===== config.mk =====
export PLATFORM = asap7
export DESIGN_NAME = sram_bus_arbiter
export DESIGN_NICKNAME = d
export VERILOG_FILES = /design/src/rtl/sram_bus_arbiter_pkg.sv /design/src/rtl/sram_bus_arbiter.sv
export SDC_FILE = /design/constraint.sdc
export NUM_CORES = 1
export LEC_CHECK = 0
export BUFFER_PORTS_ARGS = -buffer_cell BUFx2_ASAP7_75t_R
export CORE_MARGIN = 3
export CORE_UTILIZATION = 45
export CORNER = BC
export DETAILED_ROUTE_END_ITERATION = 8
export HOLD_SLACK_MARGIN = 5.0
export PLACE_DENSITY = 0.71
export SYNTH_ARGS = -nofsm -noshare
export SYNTH_HDL_FRONTEND = slang
export SYNTH_SLANG_ARGS = --single-unit
export TNS_END_PERCENT = 100

===== constraint.sdc =====
# times in ps, capacitances in fF
create_clock -name clk_i -period 750 [get_ports clk_i]
set_input_delay 150 -clock clk_i [delete_from_list [all_inputs] [get_ports clk_i]]
set_output_delay 150 -clock clk_i [all_outputs]
set_load 5 [all_outputs]

===== src/rtl/sram_bus_arbiter_pkg.sv =====
// ---------------------------------------------------------------------------
// sram_bus_arbiter_pkg
//   Shared definitions for the SRAM-like bus arbiter: FSM state encoding,
//   transaction owner encoding, bus size codes and the byte-write-select
//   decoder that turns a wsel pattern into a bus size and a low address offset.
// ---------------------------------------------------------------------------
package sram_bus_arbiter_pkg;

    typedef enum logic [1:0] {
        ST_IDLE = 2'd0,
        ST_ADDR = 2'd1,
        ST_DATA = 2'd2,
        ST_DONE = 2'd3
    } state_t;

    typedef enum logic {
        OWN_INST = 1'b0,
        OWN_DATA = 1'b1
    } owner_t;

    localparam logic [1:0] SIZE_BYTE = 2'd0;
    localparam logic [1:0] SIZE_HALF = 2'd1;
    localparam logic [1:0] SIZE_WORD = 2'd2;

    typedef struct packed {
        logic       legal;
        logic [1:0] size;
        logic [1:0] offset;
    } wsel_map_t;

    // Only naturally aligned byte, halfword and word patterns are legal.
    function automatic wsel_map_t wsel_decode(input logic [3:0] wsel);
        wsel_map_t m;
        m.legal  = 1'b1;
        m.size   = SIZE_BYTE;
        m.offset = 2'd0;
        case (wsel)
            4'b0001: m.offset = 2'd0;
            4'b0010: m.offset = 2'd1;
            4'b0100: m.offset = 2'd2;
            4'b1000: m.offset = 2'd3;
            4'b0011: begin
                m.size   = SIZE_HALF;
                m.offset = 2'd0;
            end
            4'b1100: begin
                m.size   = SIZE_HALF;
                m.offset = 2'd2;
            end
            4'b1111: begin
                m.size   = SIZE_WORD;
                m.offset = 2'd0;
            end
            default: m.legal = 1'b0;
        endcase
        return m;
    endfunction

endpackage


===== src/rtl/sram_bus_arbiter.sv =====
// ---------------------------------------------------------------------------
// sram_bus_arbiter
//   Shares one SRAM-like bus between instruction fetch and the MEM stage, one
//   transaction at a time. The granted request is latched, the bus handshake
//   is sequenced and read data is returned with a one-cycle done pulse.
//   stall_o holds the pipeline until every pending requester has been served.
//
//   State | meaning
//   IDLE  | arbitrate between unserved requesters
//   ADDR  | bus_req_o high with latched fields, waiting for addr_ok
//   DATA  | waiting for data_ok
//   DONE  | owner's done pulse (inst pulse suppressed if flushed)
//
// Ports
//   clk_i, reset_i                  clock, async active-high reset
//   inst_req_i/addr_i               fetch request (level) and address
//   inst_rdata_o/done_o             fetched word and completion pulse
//   data_req_i/wr_i/wsel_i          MEM request, direction, byte select
//   data_addr_i/wdata_i             MEM address and write data
//   data_rdata_o/done_o             MEM read word and completion pulse
//   flush_i                         exception flush, drops inst result
//   stall_o                         pipeline freeze (combinational)
//   bus_req_o/wr_o/size_o/addr_o/wdata_o   SRAM-like request side
//   bus_addr_ok_i/data_ok_i/rdata_i        SRAM-like response side
// ---------------------------------------------------------------------------
module sram_bus_arbiter
    import sram_bus_arbiter_pkg::*;
#(
    parameter bit DATA_FIRST = 1'b1
) (
    input  logic        clk_i,
    input  logic        reset_i,
    input  logic        inst_req_i,
    input  logic [31:0] inst_addr_i,
    output logic [31:0] inst_rdata_o,
    output logic        inst_done_o,
    input  logic        data_req_i,
    input  logic        data_wr_i,
    input  logic [3:0]  data_wsel_i,
    input  logic [31:0] data_addr_i,
    input  logic [31:0] data_wdata_i,
    output logic [31:0] data_rdata_o,
    output logic        data_done_o,
    input  logic        flush_i,
    output logic        stall_o,
    output logic        bus_req_o,
    output logic        bus_wr_o,
    output logic [1:0]  bus_size_o,
    output logic [31:0] bus_addr_o,
    output logic [31:0] bus_wdata_o,
    input  logic        bus_addr_ok_i,
    input  logic        bus_data_ok_i,
    input  logic [31:0] bus_rdata_i
);

    state_t      r_state;
    owner_t      r_owner;
    logic        r_bus_req;
    logic        r_bus_wr;
    logic [1:0]  r_bus_size;
    logic [31:0] r_bus_addr;
    logic [31:0] r_bus_wdata;
    logic [31:0] r_inst_rdata;
    logic [31:0] r_data_rdata;
    logic        r_inst_done;
    logic        r_data_done;
    logic        r_inst_served;
    logic        r_data_served;
    logic        r_discard;

    logic        w_inst_pending;
    logic        w_data_pending;
    logic        w_inst_eligible;
    logic        w_pick_data;
    logic        w_pick_inst;
    logic        w_complete;
    logic        w_drop_inst;
    wsel_map_t   w_wmap;

    assign w_inst_pending  = inst_req_i & ~r_inst_served;
    assign w_data_pending  = data_req_i & ~r_data_served;
    // A flush in IDLE means the fetch address is stale; hold off granting it.
    assign w_inst_eligible = w_inst_pending & ~flush_i;
    assign w_pick_data     = w_data_pending & (DATA_FIRST | ~w_inst_eligible);
    assign w_pick_inst     = w_inst_eligible & ~w_pick_data;
    assign w_wmap          = wsel_decode(data_wsel_i);

    // addr_ok and data_ok together in ADDR finish the transaction at once.
    assign w_complete  = ((r_state == ST_ADDR) & bus_addr_ok_i & bus_data_ok_i) |
                         ((r_state == ST_DATA) & bus_data_ok_i);
    assign w_drop_inst = r_discard | flush_i;

    assign stall_o = w_inst_pending | w_data_pending;

    always_ff @(posedge clk_i or posedge reset_i) begin
        if (reset_i) begin
            r_state       <= ST_IDLE;
            r_owner       <= OWN_INST;
            r_bus_req     <= 1'b0;
            r_bus_wr      <= 1'b0;
            r_bus_size    <= SIZE_BYTE;
            r_bus_addr    <= '0;
            r_bus_wdata   <= '0;
            r_inst_rdata  <= '0;
            r_data_rdata  <= '0;
            r_inst_done   <= 1'b0;
            r_data_done   <= 1'b0;
            r_inst_served <= 1'b0;
            r_data_served <= 1'b0;
            r_discard     <= 1'b0;
        end else begin
            r_inst_done <= 1'b0;
            r_data_done <= 1'b0;

            // Pipeline advances whenever stall is low, so served history resets.
            if (!stall_o) begin
                r_inst_served <= 1'b0;
                r_data_served <= 1'b0;
            end

            if (((r_state == ST_ADDR) || (r_state == ST_DATA)) &&
                (r_owner == OWN_INST) && flush_i) begin
                r_discard <= 1'b1;
            end

            case (r_state)
                ST_IDLE: begin
                    if (w_pick_data) begin
                        r_owner <= OWN_DATA;
                        if (data_wr_i && !w_wmap.legal) begin
                            // Malformed write: complete without touching the bus.
                            r_data_rdata  <= '0;
                            r_data_done   <= 1'b1;
                            r_data_served <= 1'b1;
                            r_state       <= ST_DONE;
                        end else begin
                            r_bus_req   <= 1'b1;
                            r_bus_wr    <= data_wr_i;
                            r_bus_size  <= data_wr_i ? w_wmap.size : SIZE_WORD;
                            r_bus_addr  <= data_wr_i ? {data_addr_i[31:2], w_wmap.offset}
                                                     : data_addr_i;
                            r_bus_wdata <= data_wdata_i;
                            r_state     <= ST_ADDR;
                        end
                    end else if (w_pick_inst) begin
                        r_owner     <= OWN_INST;
                        r_bus_req   <= 1'b1;
                        r_bus_wr    <= 1'b0;
                        r_bus_size  <= SIZE_WORD;
                        r_bus_addr  <= inst_addr_i;
                        r_bus_wdata <= '0;
                        r_state     <= ST_ADDR;
                    end
                end
                ST_ADDR: begin
                    if (bus_addr_ok_i) begin
                        r_bus_req <= 1'b0;
                        r_state   <= bus_data_ok_i ? ST_DONE : ST_DATA;
                    end
                end
                ST_DATA: begin
                    if (bus_data_ok_i) begin
                        r_state <= ST_DONE;
                    end
                end
                ST_DONE: begin
                    r_state   <= ST_IDLE;
                    r_discard <= 1'b0;
                end
                default: r_state <= ST_IDLE;
            endcase

            if (w_complete) begin
                if (r_owner == OWN_DATA) begin
                    r_data_rdata  <= bus_rdata_i;
                    r_data_done   <= 1'b1;
                    r_data_served <= 1'b1;
                end else begin
                    // A flushed fetch still counts as served so stall can drop.
                    r_inst_rdata  <= bus_rdata_i;
                    r_inst_done   <= ~w_drop_inst;
                    r_inst_served <= 1'b1;
                end
            end
        end
    end

    assign inst_rdata_o = r_inst_rdata;
    assign inst_done_o  = r_inst_done;
    assign data_rdata_o = r_data_rdata;
    assign data_done_o  = r_data_done;
    assign bus_req_o    = r_bus_req;
    assign bus_wr_o     = r_bus_wr;
    assign bus_size_o   = r_bus_size;
    assign bus_addr_o   = r_bus_addr;
    assign bus_wdata_o  = r_bus_wdata;

endmodule


==> flow_metrics.tcl, run 1 <==
set metrics [dict create \
    synth_ff_type "DFFASRHQNx1" \
    worst-setup-path-type "primary input to flip-flop" \
    cts_made_buffers 17 \
    synth_seq_cells 140 \
    cts_sinks 140 \
    hold_class "flip-flop to flip-flop" \
    cts_root_buf "BUFx4" \
    maxCapViolCount 0 \
    p_sw_mw 0.641 \
    grt_pass1_wl_mm 4.00 \
    drc 0 \
    dr.pass1.iters 4 \
    reg2reg_depth 6 \
    fin_setup_tns_ps 0 \
    gr-total-overflow 0 \
    drt_wl_total_mm 2.70 \
    cts_tree "done" \
    finalClockSkew_ps 3.56 \
    yosysMostFrequentCell "INVx1" \
    slew_viol_final 0 \
    track_usage_pct 7.57 \
    flow.area_growth_from_synthesis_pct 33.4 \
    post_cts.repair.setup_buffers 0 \
    start_kind "primary input" \
    yosysWarningCount 1 \
    r2r_end "bus_wdata_o[18]" \
    cellPowerDensity_nw_per_um2 12200 \
    arrival_ps 483 \
    seq_area_frac_synth_pct 55.7 \
    rows 53 \
    worstReg2RegStart "r_data_served" \
    p_int_mw 0.905 \
    leakage_nw 56.9 \
    finalCriticalPeriod_ps 440 \
    slowest_stage "NAND2x2" \
    critical-path-top-delay-family "simple AND/OR/NAND/NOR gates" \
    slowest_delay_ps 114 \
    mappedNetlistArea_um2 95.3 \
    critical_path_buf_inv_count 2 \
    wl_per_cell_um 2.36 \
    synth_cell_types 35 \
    drive_gt1_share_pct 37.8 \
    postCtsHoldBufs 0 \
    vias 7144 \
    startpoint "data_wsel_i[2]" \
    cp_max_fo 67 \
    core-area_um2 208 \
    portBuffers 274 \
    drt_first_iter_violations 220 \
    via_per_inst 6.24 \
    setup_violations 0 \
    yosys.area.top_type_share_pct 55.7 \
    finalCritPeriodShare_pct 58.6 \
    antennaDiodeCount 0 \
    final_nets 1165 \
    worst_pin_slew_ps 262 \
    grt_pass1_vias 6738 \
    peakVddDrop_mv 3.02 \
    synth_commonest_cells "INVx1, DFFASRHQNx1, NAND2x1" \
    max_freq_ghz 2.27 \
    ios 275 \
    p_seq_share_pct 34.0 \
    min-delay-start "bus_addr_o[21]" \
    start_util_pct 45.8 \
    clock_path_buffers 2 \
    hold_end "bus_addr_o[21]" \
    slew_headroom_pct 18.1 \
    status "finished, final reports clean" \
    fp.dieW_um 20.6 \
    fill_cells 1185 \
    ctsResizeCount 0 \
    clk_pin_slew_ps 15 \
    detail-route-antenna-nets 0 \
    syn_inst 629 \
    rrSetupSlack_ps 363 \
    dieArea_um2 422 \
    clk_latency_ps 62 \
    finalPower_mw 1.55 \
    critPathRequiredTime_ps 793 \
    cts_htree_levels 4 \
    rsz0062_at_grt "no" \
    swShare_pct 41.5 \
    hold_viol_final 0 \
    routabilityCongestion 0.553 \
    worstPathCellList "BUFx2 -> AND4x1 -> AO21x1 -> OR4x1 -> BUFx3 -> NAND2x2 -> AO32x1" \
    die_h_um 20.6 \
    grt_max_degree 76 \
    clkPwrFrac_pct 18.5 \
    min_path_cells 1 \
    dp_hpwl_mm 2.14 \
    postSynthAreaPerCell_um2 0.152 \
    crit_path_end_kind "flip-flop" \
    async_reset_ff_share_pct 100 \
    netlist_top_cells_area "DFFASRHQNx1, INVx1, NAND2x1" \
    synth_area_leader_cell "DFFASRHQNx1" \
    combPwrFrac_pct 47.5 \
]
## through the flow
step | setup slack [ps] | cell area, µm² | cells | hold WS, ps | utilization (%)
finish | 310 | 127 | 1144 | 38.5 | 61.1
global placement | 260 | 121 | 1111 | 38.2 | 58.1
global route | 299 | 127 | 1144 | 39.8 | 61.1
floorplan | 339 | 101 | 768 | 37.1 | -
detailed placement | 258 | 121 | 1112 | 38.3 | 58.3
CTS | 317 | 127 | 1144 | 38.7 | 61.1
## cell type report
class | instances | area, µm² | share of cell area [%]
flip-flops and latches | 140 | 53.1 | 41.8
multi-input cells | 274 | 30.7 | 24.1
repair buffers | 278 | 20.5 | 16.1
inverters | 174 | 7.65 | 6.02
tie cells | 140 | 6.12 | 4.82
clock buffers | 20 | 3.91 | 3.07
well taps | 106 | 3.09 | 2.43
clock inverters | 12 | 2.06 | 1.62
## power by group through the flow
stage               combinational, mW  sequential [mW]  clock [mW]
CTS                             0.746            0.527       0.289
global placement                0.738            0.531           0
global route                    0.774            0.533       0.298
detailed placement              0.745            0.532           0
floorplan                       0.556            0.528           0
finish                          0.735            0.526       0.286
## cell families after synthesis
kind of cell	Yosys count	share of synthesized area [%]
buffers and inverters	214	12.1
AO/OA/AOI/OAI	180	23.1
flip-flops	140	55.7
AND/OR/NAND/NOR	93	8.87
XOR/XNOR	1	0.168
other	1	0.0459
## cell usage in the layout (no fill, tap or decap), drive strengths merged, types with 4 or more instances in the layout
| master | count |
|---|---|
| BUF | 298 |
| INV | 182 |
| DFFASRHQN | 140 |
| TIEHI | 140 |
| NAND2 | 69 |
| OA21 | 35 |
| AO32 | 33 |
| AO22 | 33 |
| OA211 | 32 |
| AOI22 | 32 |
| AO21 | 6 |
| AND3 | 6 |
| AND2 | 4 |
| OR3 | 4 |
| CKINVDC | 4 |
## per-layer routing
metal  up-vias  GRT usage, %  wire [µm]
M7           -             0          0
M6           0             0          0
M5           0          4.51        260
M4         153          7.82        553
M3         515          11.8       1040
M2        3775          14.0        848
M1        2701             -          -
## worst max path at each step
stage	cells past startpoint	slack, ps	endpoint
CTS	5	317	stall_o
detailed placement	7	258	bus_wdata_o[18]
finish	7	310	bus_wdata_o[18]
floorplan	1	339	bus_addr_o[0]
global route	7	299	bus_wdata_o[19]
global placement	7	260	bus_wdata_o[3]
## sequential cells by signal (all words and copies together) (netlist names), 2 cells and up
name	cells
bus_addr_o	32
bus_wdata_o	32
data_rdata_o	32
inst_rdata_o	32
bus_size_o	2
r_state	2
No activity file was read; power rests on OpenSTA's default activity.
==> run 2: changes to the inputs <==
==> constraint.sdc (replaced) <==
# times in ps, capacitances in fF
create_clock -name clk_i -period 410 [get_ports clk_i]
set_input_delay 82 -clock clk_i [delete_from_list [all_inputs] [get_ports clk_i]]
set_output_delay 82 -clock clk_i [all_outputs]
set_load 5 [all_outputs]
==> run 2 against run 1 <==
Effect of this change:
- routed wire length rose by 1.1%
- utilization increased by 0.32 points
- critical path type is now flip-flop to flip-flop
- clock power is 89% higher
- total power up 84%
- sequential share of layout area shrank 0.21 points
- register-to-register slack worse by 230 ps
- die area is the same
- largest cell class unchanged
- hold slack worse by 5.0 ps
- sequential cell count is the same
- first-iteration DRC count fell by 1.4%
- critical endpoint is now bus_addr_o[15]
- clock skew shrank 0.58 ps
==> flow_metrics.tcl, run 2 (same netlist as run 1, synthesis figures left out) <==
set metrics [dict create \
    cts_root_buf "BUFx4" \
    leakage_nw 58.3 \
    worstReg2RegStart "r_data_served" \
    postCtsHoldBufs 0 \
    use_m3_pct 12.0 \
    via_per_inst 6.29 \
    setup_violations 0 \
    hold_class "primary input to flip-flop" \
    start_kind "flip-flop" \
    drt_wl_total_mm 2.73 \
    antennaDiodeCount 0 \
    dieArea_um2 422 \
    detail-route-antenna-nets 0 \
    status "finished, final reports clean" \
    dr.pass1.iters 4 \
    start_util_pct 45.8 \
    cellPowerDensity_nw_per_um2 22300 \
    clk_pin_slew_ps 13 \
    grt_pass1_wl_mm 4.01 \
    dpl.cell_count 1119 \
    cts_sinks 140 \
    finalClockSkew_ps 2.98 \
    post_cts.repair.setup_buffers 0 \
    wl_per_cell_um 2.37 \
    slowest_delay_ps 70 \
    rows 53 \
    min-delay-start "bus_rdata_i[17]" \
    cp_max_fo 45 \
    dp_slack_ps 104 \
    worst_pin_slew_ps 184 \
    grtUsagem2_pct 14.6 \
    hold_viol_final 0 \
    p_int_mw 1.68 \
    gr-total-overflow 0 \
    drt_first_iter_violations 217 \
    drive_gt1_share_pct 38.1 \
    startpoint "r_data_served" \
    crit_path_end_kind "flip-flop" \
    swShare_pct 40.9 \
    maxCapViolCount 0 \
    die_h_um 20.6 \
    slew_viol_final 0 \
    hold_ws_ps 33.5 \
    track_usage_pct 7.61 \
    dp_hpwl_mm 2.20 \
    final_common_cell "BUFx2" \
    cts_htree_levels 4 \
    ios 275 \
    final_nets 1172 \
    flow.area_growth_from_synthesis_pct 34.0 \
    critPathRequiredTime_ps 461 \
    core-area_um2 208 \
    grt_pass1_vias 6652 \
    cts_made_buffers 17 \
    finalWorstSetupSlack_ps 136 \
    routabilityCongestion 0.552 \
    slowest_stage "NAND2x2" \
    crit_top_cell "NAND2x2" \
    peakVddDrop_mv 5.28 \
    arrival_ps 325 \
    drc 0 \
    finalPower_mw 2.85 \
    rsz0062_at_grt "no" \
    portBuffers 274 \
    ctsResizeCount 0 \
    p_sw_mw 1.16 \
    combPwrFrac_pct 47.2 \
    p_seq_share_pct 33.8 \
    use_m4_pct 7.36 \
    fin_setup_tns_ps 0 \
    finalCritPeriodShare_pct 66.9 \
    fill_cells 1165 \
    mostFrequentLayoutCells "BUFx2, INVx1, DFFASRHQNx1, TIEHIx1, NAND2x1" \
    grt_max_degree 64 \
    rrSetupSlack_ps 136 \
    clkPwrFrac_pct 19.0 \
    slew_headroom_pct 42.4 \
    finalCriticalPeriod_ps 274 \
    fp.dieW_um 20.6 \
    worst-setup-path-type "flip-flop to flip-flop" \
    clock_path_buffers 2 \
    worstPathCellList "NAND2x2 -> OAI21x1 -> AND3x2 -> NAND2x2 -> BUFx3 -> AOI22x1" \
    vias 7232 \
    busiest_layer "M2" \
    max_freq_ghz 3.65 \
    cts_tree "done" \
    final_cells 1150 \
    clk_latency_ps 61 \
]
[run 2: cell types whose count changed in the layout (fill, tap and decap cells not counted)]
cell / previous run / this run
BUFx6f: 0 / 4
BUFx3: 3 / 6
INVx4: 1 / 4
INVx5: 5 / 2
BUFx12: 2 / 4
CKINVDCx5p33: 3 / 1
BUFx2: 275 / 274
BUFx8: 0 / 1
INVx3: 3 / 2
[run 2: power by group through the flow]
stage,sequential (mW),clock (mW),combinational (mW)
floorplan,0.965,0,1.02
global placement,0.972,0,1.35
detailed placement,0.974,0,1.36
CTS,0.964,0.547,1.36
global route,0.974,0.564,1.41
finish,0.963,0.541,1.34
[run 2: area by class of cell]
class | instances | area, µm² | share of cell area [%]
inverter | 174 | 7.65 | 5.99
tap | 106 | 3.09 | 2.42
clock inverter | 9 | 1.30 | 1.02
timing repair buffer | 285 | 21.3 | 16.7
multi-input combinational | 274 | 30.7 | 24.0
clock buffer | 22 | 4.48 | 3.50
sequential | 140 | 53.1 | 41.5
tie | 140 | 6.12 | 4.79
[run 2: final timing paths]
| path | end | depth (start not counted) |
|---|---|---|
| min in group asynchronous | inst_rdata_o[24] | 2 |
| max | bus_addr_o[15] | 6 |
| max reg2reg | bus_addr_o[15] | 6 |
| max in group asynchronous | data_rdata_o[31] | 3 |
| min | data_rdata_o[17] | 2 |
| min reg2reg | bus_addr_o[22] | 1 |
[run 2: stage by stage]
stage	area (µm²)	utilization, %
2_1_floorplan	101	-
4_1_cts	128	61.5
3_5_place_dp	122	58.7
6_report	128	61.5
3_3_place_gp	122	58.5
5_1_grt	128	61.5
[run 2: critical path: cells and delay by family, from the launching register on]
family	cells	cell delay (ps)
buffers and inverters	1	39
AOI/OAI and AO/OA	2	26
and+or+nand+nor	3	136
DFF	1	53
[run 2: routing by layer]
| metal | part of all wire [%] | wire length [µm] |
|---|---|---|
| M2 | 33 | 896 |
| M3 | 38 | 1040 |
| M4 | 19 | 529 |
| M5 | 9.5 | 260 |
| M6 | 0 | 0 |
| M7 | 0 | 0 |
==> run 3: changes to the inputs <==
--- a/config.mk
+++ b/config.mk
@@ -5,13 +5,14 @@
 export SDC_FILE = /design/constraint.sdc
 export NUM_CORES = 1
 export LEC_CHECK = 0
+export ABC_AREA = 1
 export BUFFER_PORTS_ARGS = -buffer_cell BUFx2_ASAP7_75t_R
 export CORE_MARGIN = 3
 export CORE_UTILIZATION = 45
 export CORNER = BC
 export DETAILED_ROUTE_END_ITERATION = 8
 export HOLD_SLACK_MARGIN = 5.0
-export PLACE_DENSITY = 0.71
+export PLACE_DENSITY = 0.69
 export SYNTH_ARGS = -nofsm -noshare
 export SYNTH_HDL_FRONTEND = slang
 export SYNTH_SLANG_ARGS = --single-unit
==> constraint.sdc (replaced) <==
# times in ps, capacitances in fF
create_clock -name clk_i -period 275 [get_ports clk_i]
set_input_delay 55 -clock clk_i [delete_from_list [all_inputs] [get_ports clk_i]]
set_output_delay 55 -clock clk_i [all_outputs]
set_load 5 [all_outputs]
==> run 3 against run 2 <==
Effect of this change:
- sequential cell count is the same
- hold slack got worse by 26 ps
- synthesized area rose by 19%
- total power rose by 60%
- combinational power is 89% higher
- register-to-register slack got worse by 96 ps
- global-route usage increased by 0.19 points
- utilization grew 0.83 points
- die area increased by 14%
- critical path depth decreased by 2
==> flow_metrics.tcl, run 3 <==
set metrics [dict create \
    grt_pass1_vias 7914 \
    use_m3_pct 13.7 \
    start_kind "flip-flop" \
    cts_tree "done" \
    critical_path_buf_inv_count 2 \
    maxCapViolCount 0 \
    antennaDiodeCount 0 \
    mappedNetlistArea_um2 114 \
    wl_m3_mm 1.37 \
    synth_area_leader_cell "DFFASRHQNx1" \
    drt_first_iter_violations 161 \
    final_common_cell "BUFx2" \
    slowest_delay_ps 51 \
    synth_ff_type "DFFASRHQNx1" \
    cp_max_fo 32 \
    netlist_top_cells_area "DFFASRHQNx1, NAND2x1, OAI21x1" \
    yosysMostFrequentCell "NAND2x1" \
    seq_area_frac_synth_pct 46.7 \
    cts_made_buffers 17 \
    finalCriticalPeriod_ps 259 \
    clock_path_buffers 2 \
    track_usage_pct 7.80 \
    peakVddDrop_mv 10.0 \
    finalCritPeriodShare_pct 94.0 \
    gr-total-overflow 0 \
    cellPowerDensity_nw_per_um2 30100 \
    worst_pin_slew_ps 155 \
    ios 275 \
    synth_cell_types 23 \
    slew_viol_final 0 \
    leakage_nw 73.9 \
    async_reset_ff_share_pct 100 \
    routabilityCongestion 0.525 \
    flow.area_growth_from_synthesis_pct 33.4 \
    yosysWarningCount 1 \
    portBuffers 274 \
    use_m4_pct 5.53 \
    synth_seq_cells 140 \
    busiest_layer "M2" \
    worst-setup-path-type "flip-flop to output pin" \
    final_nets 1463 \
    via_per_inst 5.98 \
    fp.dieW_um 21.9 \
    dp_hpwl_mm 2.49 \
    critPathRequiredTime_ps 220 \
    mostFrequentLayoutCells "BUFx2, NAND2x1, INVx1" \
    max_freq_ghz 3.87 \
    drive_gt1_share_pct 30.1 \
    grt_max_degree 55 \
    finalClockSkew_ps 3.68 \
    drt_wl_total_mm 3.18 \
    worstPathCellList "NAND2x2 -> BUFx3 -> NAND2x1 -> BUFx2" \
    yosys.area.top_type_share_pct 46.7 \
    core-area_um2 244 \
    wl_per_cell_um 2.19 \
    rows 57 \
    detail-route-antenna-nets 0 \
    syn_inst 856 \
    vias 8664 \
    slowest_stage "DFFASRHQNx1" \
    dieArea_um2 479 \
    arrival_ps 204 \
    synth_commonest_cells "NAND2x1, INVx1, DFFASRHQNx1" \
    rsz0062_at_grt "no" \
    wl_m4_um 458 \
    postSynthAreaPerCell_um2 0.133 \
    clk_pin_slew_ps 12 \
    hold_viol_final 0 \
    setup_violations 0 \
    cts_root_buf "BUFx4" \
    crit_path_end_kind "output pin" \
    slew_headroom_pct 51.5 \
    dr.pass1.iters 4 \
    hold_class "primary input to flip-flop" \
    critical-path-top-delay-family "buffers and inverters" \
    grtUsagem2_pct 15.2 \
    finalPower_mw 4.57 \
    cts_sinks 140 \
    start_util_pct 46.7 \
    grt_pass1_wl_mm 4.66 \
    wl_m2_mm 1.06 \
    die_h_um 21.9 \
    clk_latency_ps 62 \
    fill_cells 1374 \
    ctsResizeCount 0 \
    drc 0 \
    status "finished, final reports clean" \
    fin_setup_tns_ps 0 \
    cts_htree_levels 4 \
]
[run 3: power breakdown]
part           internal [mW]  switching (mW)  leakage [nW]
combinational          0.803            1.73          54.0
clock                  0.400           0.339          4.29
sequential              1.19           0.109          15.6
[run 3: final timing paths]
kind                                       from              end  slack [ps]  cells past startpoint
worst max-delay path              r_data_served          stall_o          16                      4
worst min-delay path            data_wdata_i[9]   bus_wdata_o[9]           8                      3
worst max register to register    r_data_served  bus_wdata_o[18]          39                      8
worst min register to register    r_inst_served    r_inst_served          40                      1
max in group asynchronous               reset_i  data_rdata_o[0]         167                      3
min in group asynchronous               reset_i  bus_wdata_o[16]          10                      2
[run 3: routing by layer]
metal  vias up  share of wire (%)
M1        3355                  -
M2        4541                 33
M3         561                 43
M4         205                 14
M5           2                9.2
M6           0                  0
M7           -                  0
[run 3: logic make-up after synthesis]
logic type | count (synthesis) | share of synthesized area [%]
XOR/XNOR | 1 | 0.141
other | 1 | 0.0385
AO/OA/AOI/OAI | 145 | 14.1
flip-flops | 140 | 46.7
buffers and inverters | 230 | 10.5
AND/OR/NAND/NOR | 339 | 28.5
[run 3: worst reg2reg max path, stage delays in order (launching register included)]
cell         delay, ps
DFFASRHQNx1         51
NAND2x2             20
OAI21x1             15
NAND2x1             14
INVx1               14
OAI21x1             13
BUFx24              25
NAND2x1             56
NAND2x1             11
[run 3: through the flow]
step | area [µm²] | hold WS (ps) | setup slack (ps) | util (%) | cells
global placement | 142 | 39.5 | 23.4 | 58.4 | 1359
floorplan | 120 | 38.5 | 63.0 | - | 995
CTS | 150 | 5.01 | 13.1 | 61.7 | 1431
global route | 152 | 5.07 | 7.63 | 62.3 | 1449
detailed placement | 142 | 39.8 | 22.1 | 58.4 | 1359
finish | 152 | 7.89 | 16.5 | 62.3 | 1449
[run 3: repair_timing]
action | in CTS | in global routing
endpoints found under the setup margin | 0 | 0
setup buffers | 0 | 0
hold endpoints to repair | 41 | 18
hold buffers | 41 | 18
[run 3: cell type report]
type,instances,area (µm²),share of cell area [%]
Clock buffer,19,3.67,2.42
Clock inverter,12,1.49,0.981
Tap cell,114,3.32,2.19
Tie cell,140,6.12,4.04
Inverter,183,8.09,5.34
Sequential cell,140,53.1,35.0
Multi-Input combinational cell,485,48.7,32.1
Timing Repair Buffer,356,27.2,17.9
